$ cat src/rtl/psdi_fir_pkg.sv
// Shared types and sizing helpers for the time-multiplexed multi-channel FIR.
// FSM encoding, width derivation and saturation limits.
package psdi_fir_pkg;

    typedef enum logic [2:0] {IDLE, MAC, DRAIN, STORE, OUT} fir_state_t;

    function automatic int clog2(input int v);
        int r;
        r = 0;
        while ((1 << r) < v) r = r + 1;
        return r;
    endfunction

    // Accumulator never overflows: full product width plus one bit per tap doubling.
    function automatic int acc_width(input int dw, input int cw, input int ntaps);
        return dw + cw + clog2(ntaps);
    endfunction

    function automatic longint sat_hi(input int dw);
        return (longint'(1) << (dw - 1)) - 1;
    endfunction

    function automatic longint sat_lo(input int dw);
        return -(longint'(1) << (dw - 1));
    endfunction

endpackage

$ cat src/rtl/psdi_fir_mac.sv
// Shared multiply-accumulate with round-half-up output scaling.
// PSDI_FIR_SAT_EN: clamp the scaled result to the DW range instead of wrapping.
module psdi_fir_mac
    import psdi_fir_pkg::*;
#(
    parameter int DW   = 18,
    parameter int CW   = 8,
    parameter int ACCW = 30
) (
    input  logic                 i_clk,
    input  logic                 i_rst_n,
    input  logic                 i_clr,
    input  logic                 i_en,
    input  logic signed [CW-1:0] i_coef,
    input  logic signed [DW-1:0] i_x,
    input  logic        [4:0]    i_nquant,
    output logic signed [DW-1:0] o_y
);
    typedef logic signed [ACCW:0] wide_t;

    logic signed [ACCW-1:0]  r_acc;
    logic signed [DW+CW-1:0] w_prod;
    logic        [4:0]       w_sh_amt;
    wide_t                   w_rnd;
`ifdef PSDI_FIR_SAT_EN
    localparam wide_t SAT_HI = wide_t'(sat_hi(DW));
    localparam wide_t SAT_LO = wide_t'(sat_lo(DW));
    wide_t                   w_sh;
`endif

    assign w_prod = i_coef * i_x;

    always_ff @(posedge i_clk) begin
        if (!i_rst_n)   r_acc <= '0;
        else if (i_clr) r_acc <= '0;
        else if (i_en)  r_acc <= r_acc + ACCW'(w_prod);
    end

    // One extra bit of headroom so the rounding offset cannot wrap.
    always_comb begin
        w_sh_amt = (int'(i_nquant) > ACCW - 1) ? 5'(ACCW - 1) : i_nquant;
        w_rnd    = wide_t'(r_acc);
        if (w_sh_amt != 5'd0) w_rnd = w_rnd + (wide_t'(1) <<< (w_sh_amt - 5'd1));
`ifdef PSDI_FIR_SAT_EN
        w_sh = w_rnd >>> w_sh_amt;
        if (w_sh > SAT_HI)      o_y = SAT_HI[DW-1:0];
        else if (w_sh < SAT_LO) o_y = SAT_LO[DW-1:0];
        else                    o_y = w_sh[DW-1:0];
`else
        o_y = DW'(w_rnd >>> w_sh_amt);
`endif
    end

endmodule

$ cat src/rtl/psdi_fir_mc.sv
// Multi-channel FIR: one shared MAC walks every channel's delay line per frame.
// Output clamping is selected with PSDI_FIR_SAT_EN (inside psdi_fir_mac).
module psdi_fir_mc
    import psdi_fir_pkg::*;
#(
    parameter int NCH   = 2,
    parameter int DW    = 18,
    parameter int CW    = 8,
    parameter int NTAPS = 16,
    parameter int AW    = 7
) (
    input  logic                 clock,
    input  logic                 reset,
    input  logic                 data_en,
    input  logic [3:0]           Nfreq,
    input  logic [4:0]           Nquant,
    input  logic                 bypass,
    output logic [AW-1:0]        RAM_coefs_addr,
    input  logic signed [CW-1:0] RAM_coefs_dataout,
    input  logic [NCH*DW-1:0]    data_in,
    output logic [NCH*DW-1:0]    data_out,
    output logic                 out_valid,
    output logic                 busy,
    output logic                 overrun
);
    localparam int LW   = clog2(NTAPS);
    localparam int CHW  = (NCH > 1) ? clog2(NCH) : 1;
    localparam int ACCW = acc_width(DW, CW, NTAPS);

    fir_state_t           r_state;
    logic [LW-1:0]        r_wp, r_tap;
    logic [CHW-1:0]       r_ch;
    logic [4:0]           r_nquant;
    logic [AW-1:0]        r_addr, r_base;
    logic signed [DW-1:0] r_dl [NCH][NTAPS];
    logic signed [DW-1:0] r_x;
    logic                 r_mac_vld;
    logic [NCH*DW-1:0]    r_res, r_data_out;
    logic                 r_out_valid, r_busy, r_overrun;

    logic                 w_accept;
    logic [LW-1:0]        w_rd;
    logic [AW-1:0]        w_base;
    logic signed [DW-1:0] w_y;
    logic [NCH*DW-1:0]    w_res;

    assign w_accept = data_en && (r_state == IDLE || r_state == OUT);
    assign w_rd     = r_wp - r_tap;
    assign w_base   = AW'(int'(Nfreq) * NTAPS);

    assign RAM_coefs_addr = r_addr;
    assign data_out       = r_data_out;
    assign out_valid      = r_out_valid;
    assign busy           = r_busy;
    assign overrun        = r_overrun;

    always_comb begin
        w_res = r_res;
        w_res[r_ch*DW +: DW] = w_y;
    end

    psdi_fir_mac #(.DW(DW), .CW(CW), .ACCW(ACCW)) u_mac (
        .i_clk    (clock),
        .i_rst_n  (reset),
        .i_clr    (r_state == STORE),
        .i_en     (r_mac_vld),
        .i_coef   (RAM_coefs_dataout),
        .i_x      (r_x),
        .i_nquant (r_nquant),
        .o_y      (w_y)
    );

    always_ff @(posedge clock) begin
        if (!reset) begin
            r_state     <= IDLE;
            r_wp        <= '0;
            r_tap       <= '0;
            r_ch        <= '0;
            r_nquant    <= '0;
            r_addr      <= '0;
            r_base      <= '0;
            r_x         <= '0;
            r_mac_vld   <= 1'b0;
            r_res       <= '0;
            r_data_out  <= '0;
            r_out_valid <= 1'b0;
            r_busy      <= 1'b0;
            r_overrun   <= 1'b0;
            for (int c = 0; c < NCH; c++)
                for (int t = 0; t < NTAPS; t++)
                    r_dl[c][t] <= '0;
        end else begin
            r_out_valid <= 1'b0;
            // Sample is delayed one cycle to line up with the RAM read latency.
            r_mac_vld   <= (r_state == MAC);
            r_x         <= r_dl[r_ch][w_rd];
            if (data_en && !w_accept) r_overrun <= 1'b1;
            case (r_state)
                IDLE, OUT: begin
                    r_busy  <= 1'b0;
                    r_state <= IDLE;
                    if (data_en) begin
                        for (int c = 0; c < NCH; c++)
                            r_dl[c][r_wp] <= data_in[c*DW +: DW];
                        r_nquant <= Nquant;
                        r_busy   <= 1'b1;
                        if (bypass) begin
                            r_data_out  <= data_in;
                            r_out_valid <= 1'b1;
                            r_wp        <= r_wp + 1'b1;
                            r_state     <= OUT;
                        end else begin
                            r_base  <= w_base;
                            r_addr  <= w_base;
                            r_tap   <= '0;
                            r_ch    <= '0;
                            r_state <= MAC;
                        end
                    end
                end
                MAC: begin
                    if (r_tap == LW'(NTAPS - 1)) begin
                        r_state <= DRAIN;
                    end else begin
                        r_tap  <= r_tap + 1'b1;
                        r_addr <= r_addr + 1'b1;
                    end
                end
                DRAIN: r_state <= STORE;
                STORE: begin
                    r_res  <= w_res;
                    r_tap  <= '0;
                    if (r_ch == CHW'(NCH - 1)) begin
                        r_data_out  <= w_res;
                        r_out_valid <= 1'b1;
                        r_wp        <= r_wp + 1'b1;
                        r_state     <= OUT;
                    end else begin
                        r_addr  <= r_base;
                        r_ch    <= r_ch + 1'b1;
                        r_state <= MAC;
                    end
                end
                default: r_state <= IDLE;
            endcase
        end
    end

endmodule
$ cat config.mk
export PLATFORM = ihp-sg13g2
export DESIGN_NAME = psdi_fir_mc
export DESIGN_NICKNAME = d
export VERILOG_FILES = /design/src/rtl/psdi_fir_pkg.sv /design/src/rtl/psdi_fir_mac.sv /design/src/rtl/psdi_fir_mc.sv
export SDC_FILE = /design/constraint.sdc
export NUM_CORES = 2
export LEC_CHECK = 0
export BUFFER_PORTS_ARGS = -buffer_cell sg13g2_buf_4
export CORE_ASPECT_RATIO = 0.7
export CORE_MARGIN = 25
export CORE_UTILIZATION = 50
export DETAILED_ROUTE_END_ITERATION = 10
export PLACE_DENSITY_LB_ADDON = 0.05
export SETUP_SLACK_MARGIN = 0.1
export SYNTH_ARGS = -nofsm -noshare
export SYNTH_HDL_FRONTEND = slang
export SYNTH_SLANG_ARGS = --single-unit
$ cat constraint.sdc
create_clock -name clock -period 5.5 [get_ports clock]
set_clock_uncertainty 0.1 [all_clocks]
set_input_delay 0.55 -clock clock [delete_from_list [all_inputs] [get_ports clock]]
set_output_delay 0.55 -clock clock [all_outputs]
set_load 0.01 [all_outputs]
==> results.sh <==
export IMPL_status="finished, violations left"
export IMPL_ios=103
export IMPL_cts_setup_buffers=0
export IMPL_area_growth_pct=11.55
export IMPL_violations="fanout limit"
export IMPL_cts_tree="done"
export IMPL_vias=39528
export IMPL_vias_per_cell=6.095
export IMPL_timing_final_crit_period_ns=4.389
export IMPL_grt_first_pass_wirelength_mm=294.7
export IMPL_grt_usage_pct=11.64
export IMPL_cp_startpoint="r_nquant[0]"
export IMPL_rsz0062_at_grt="no"
export IMPL_period_share_pct=79.80
export IMPL_cpMaxStageDelayCell="a221oi_1"
export IMPL_clk_latency_ns=0.37
export IMPL_coreArea_um2=169900
export IMPL_crit_chain="buf_1 > buf_1 > nand4_1 > o21ai_1 > a21oi_2 > o21ai_1 > a21o_2 > nand3b_1 > a221oi_1 > or4_1 > nand4_1 > and2_1 > a221oi_1 > mux2_1 > a22oi_1 > mux4_1 > a22oi_1 > nand3_1 > a21oi_1"
export IMPL_fp_dieH_um=396.4
export IMPL_min_path_type="reg2reg"
export IMPL_drv_fanout=1
export IMPL_worstPathMaxFanout=8
export IMPL_io_buffer_count=101
export IMPL_worst_path_buf_inv=2
export IMPL_postSynthCellCount=5649
export IMPL_r2r_slack_ns=1.11
export IMPL_crit_end="r_res[9]"
export IMPL_p_leak_uw=5.082
export IMPL_setup_viol=0
export IMPL_synth_cell_types=40
export IMPL_synth_comb_area_leader="simple AND/OR/NAND/NOR gates"
export IMPL_worstSetupPathType="reg2reg"
export IMPL_worstSetupPathDepth=19
export IMPL_synthMuxAreaShare_pct=9.861
export IMPL_ys_flop_type="dfrbpq_1"
export IMPL_n_fill_cell=9358
export IMPL_crit_required_ns=5.64
export IMPL_fp_dieW_um=544.8
export IMPL_reg2reg_depth=19
export IMPL_avgSynthCellArea_um2=15.17
export IMPL_max_freq_mhz=227.8
export IMPL_power_density_nw_per_um2=147.7
export IMPL_synth_xor_area_share_pct=6.318
export IMPL_relSlewSlack_pct=53.88
export IMPL_worstPathArrival_ns=4.53
export IMPL_synth_area_um2=85690
export IMPL_htreeDepth=4
export IMPL_drt_first_pass_iters=5
export IMPL_numClockSinks=711
export IMPL_grt_overflow=0
export IMPL_drt_iter0_markers=2095
export IMPL_grt_pass1_vias=40704
export IMPL_place_gp_congestion=0.5222
export IMPL_drive_gt1_share_pct=3.872
export IMPL_die_area_um2=215900
export IMPL_vdd_drop_max_mv=14.25
export IMPL_ys_ff_latch=711
export IMPL_post_cts_resized=0
export IMPL_drt_wl_total_mm=198.7
export IMPL_max_cap_violations=0
export IMPL_endpoint_kind="flop"
export IMPL_slew_viol_final=0
export IMPL_worstMarginPinSlew_ns=1.156
export IMPL_num_rows=91
export IMPL_cp_top_family="compound AO/OA/AOI/OAI gates"
export IMPL_fin_util_pct=56.26
export IMPL_fin_setup_tns_ns=0
export IMPL_hpwl_mm=160.0
export IMPL_routed_wire_length_per_instance_um=30.65
export IMPL_synth_compound_area_share_pct=14.49
export IMPL_cts_root_buf="buf_16"
export IMPL_drc=0
export IMPL_cts_buffer_depth=3
export IMPL_synthSimpleGateAreaFrac_pct=20.75
export IMPL_cts_made_buffers=106
export IMPL_clk_pin_slew_ns=0.03
export IMPL_initial_utilization_pct=50.44
export IMPL_ctsHoldBuffers=0
export IMPL_ys_warn_count=1
export IMPL_r2r_end="r_res[9]"
export IMPL_slowest_delay_ns=0.46
export IMPL_timing_rr_start="r_nquant[0]"
export IMPL_n_tap_cell=0
export IMPL_hold_viol=0
export IMPL_nNetsFinal=6533
export IMPL_antenna_found_initial=4
export IMPL_grt_start_max_net_pins=17
export IMPL_postRouteAntennaNets=0
export IMPL_yosysSeqAreaShare_pct=40.65
export IMPL_startpoint_type="flop"
cells in the mapped netlist (9+ instances only):
cell / instances / area share, %
a21o_1: 53 / 0.79
a21oi_1: 234 / 2.5
a21oi_2: 9 / 0.15
a221oi_1: 46 / 0.78
a22oi_1: 78 / 0.99
and2_1: 76 / 0.80
and3_1: 18 / 0.27
buf_1: 538 / 4.6
buf_16: 9 / 0.48
buf_2: 57 / 0.60
buf_4: 38 / 0.64
buf_8: 30 / 0.83
dfrbpq_1: 711 / 41
inv_1: 126 / 0.80
mux2_1: 52 / 1.1
mux4_1: 197 / 8.8
nand2_1: 1277 / 11
nand2b_1: 77 / 0.82
nand3_1: 231 / 2.4
nand3b_1: 10 / 0.15
nand4_1: 59 / 0.75
nor2_1: 260 / 2.2
nor2b_1: 35 / 0.37
nor3_1: 61 / 0.65
nor4_1: 14 / 0.18
o21ai_1: 876 / 9.3
or2_1: 51 / 0.54
or3_1: 16 / 0.24
xnor2_1: 294 / 5.0
xor2_1: 79 / 1.3
area by class of cell:
class                   count  area [um2]  share of cell area, %
multi-input cells        4138       44070                  46.10
flip-flops and latches    711       34830                  36.44
repair buffers            681        5685                  5.947
tie cells                 711        5160                  5.398
clock buffers             113        5126                  5.362
inverters                 127       696.7                 0.7289
diodes                      3       16.33                0.01708
clock inverters             1       5.443               0.005694
cells in the final DEF (no fill, tap or decap), drive strengths merged, types with 78 or more instances in the layout:
cell	netlist	routed
tiehi	1	711
nand2	1284	1284
mux4	197	197
xnor2	294	294
a22oi	78	78
dfrbpq	711	711
o21ai	876	876
nand3	231	231
xor2	79	79
nor2	265	265
buf	672	794
a21oi	243	243
inv	127	128
registers in the layout, indices dropped and copies added (netlist names), named ones only:
name,flops
busy,1
r_wp,4
r_res,19
r_state,3
r_x,18
data_out,36
r_tap,4
r_dl,576
r_nquant,5
u_mac.r_acc,30
RAM_coefs_addr,7
out_valid,1
overrun,1
r_mac_vld,1
r_ch,1
r_base,3
report_power, final:
part	internal (uW)	total, uW	switching (uW)
Sequential	7160	7240	82.6
Clock	2980	4590	1600
Combinational	962	2300	1330
layer usage:
metal	wire length [um]	vias to the layer above	GRT usage, %
Metal1	-	20784	-
Metal2	85000	18169	22.34
Metal3	109600	545	23.78
Metal4	3613	30	0.07019
Metal5	492	-	0.05302
worst register-to-register path, stage delays in order, from the launching register on:
cell	delay, ns
dfrbpq_1	0.32
buf_1	0.23
buf_1	0.21
nand4_1	0.21
o21ai_1	0.21
a21oi_2	0.13
o21ai_1	0.23
a21o_2	0.20
nand3b_1	0.14
a221oi_1	0.27
or4_1	0.23
nand4_1	0.16
and2_1	0.12
a221oi_1	0.46
mux2_1	0.29
a22oi_1	0.12
mux4_1	0.21
a22oi_1	0.19
nand3_1	0.15
a21oi_1	0.10
worst min path at each step:
stage                     start      endpoint  depth (start not counted)
floorplan            r_state[2]    r_state[1]                          1
global placement     r_state[2]    r_state[1]                          1
detailed placement   r_state[2]    r_state[1]                          1
CTS                 data_in[19]  r_dl[1][163]                          3
global route          Nquant[0]   r_nquant[0]                          3
finish               r_state[2]    r_state[1]                          1
cells by family (layout without fill, tap and decap cells):
group | after synthesis | count (layout)
XOR/XNOR | 373 | 373
other | 1 | 714
AND/OR/NAND/NOR | 2218 | 2218
buffers and inverters | 799 | 922
flip-flops | 711 | 711
multiplexers | 249 | 249
AO/OA/AOI/OAI | 1298 | 1298
through the flow:
| step | hold slack, ns | cells | total power (uW) | setup slack [ns] | area, um2 |
|---|---|---|---|---|---|
| 2_1_floorplan | 0.1456 | 6359 | 9069 | 2.083 | 90850 |
| 3_3_place_gp | 0.1686 | 6368 | 9536 | 1.039 | 90440 |
| 3_5_place_dp | 0.1683 | 6368 | 9550 | 0.9394 | 90440 |
| 4_1_cts | 0.1478 | 6482 | 14130 | 1.236 | 95570 |
| 5_1_grt | 0.09775 | 6482 | 14560 | 0.8260 | 95570 |
| 6_report | 0.1786 | 6485 | 14120 | 1.111 | 95590 |
Note: power is estimated with default switching activity, not from simulation.
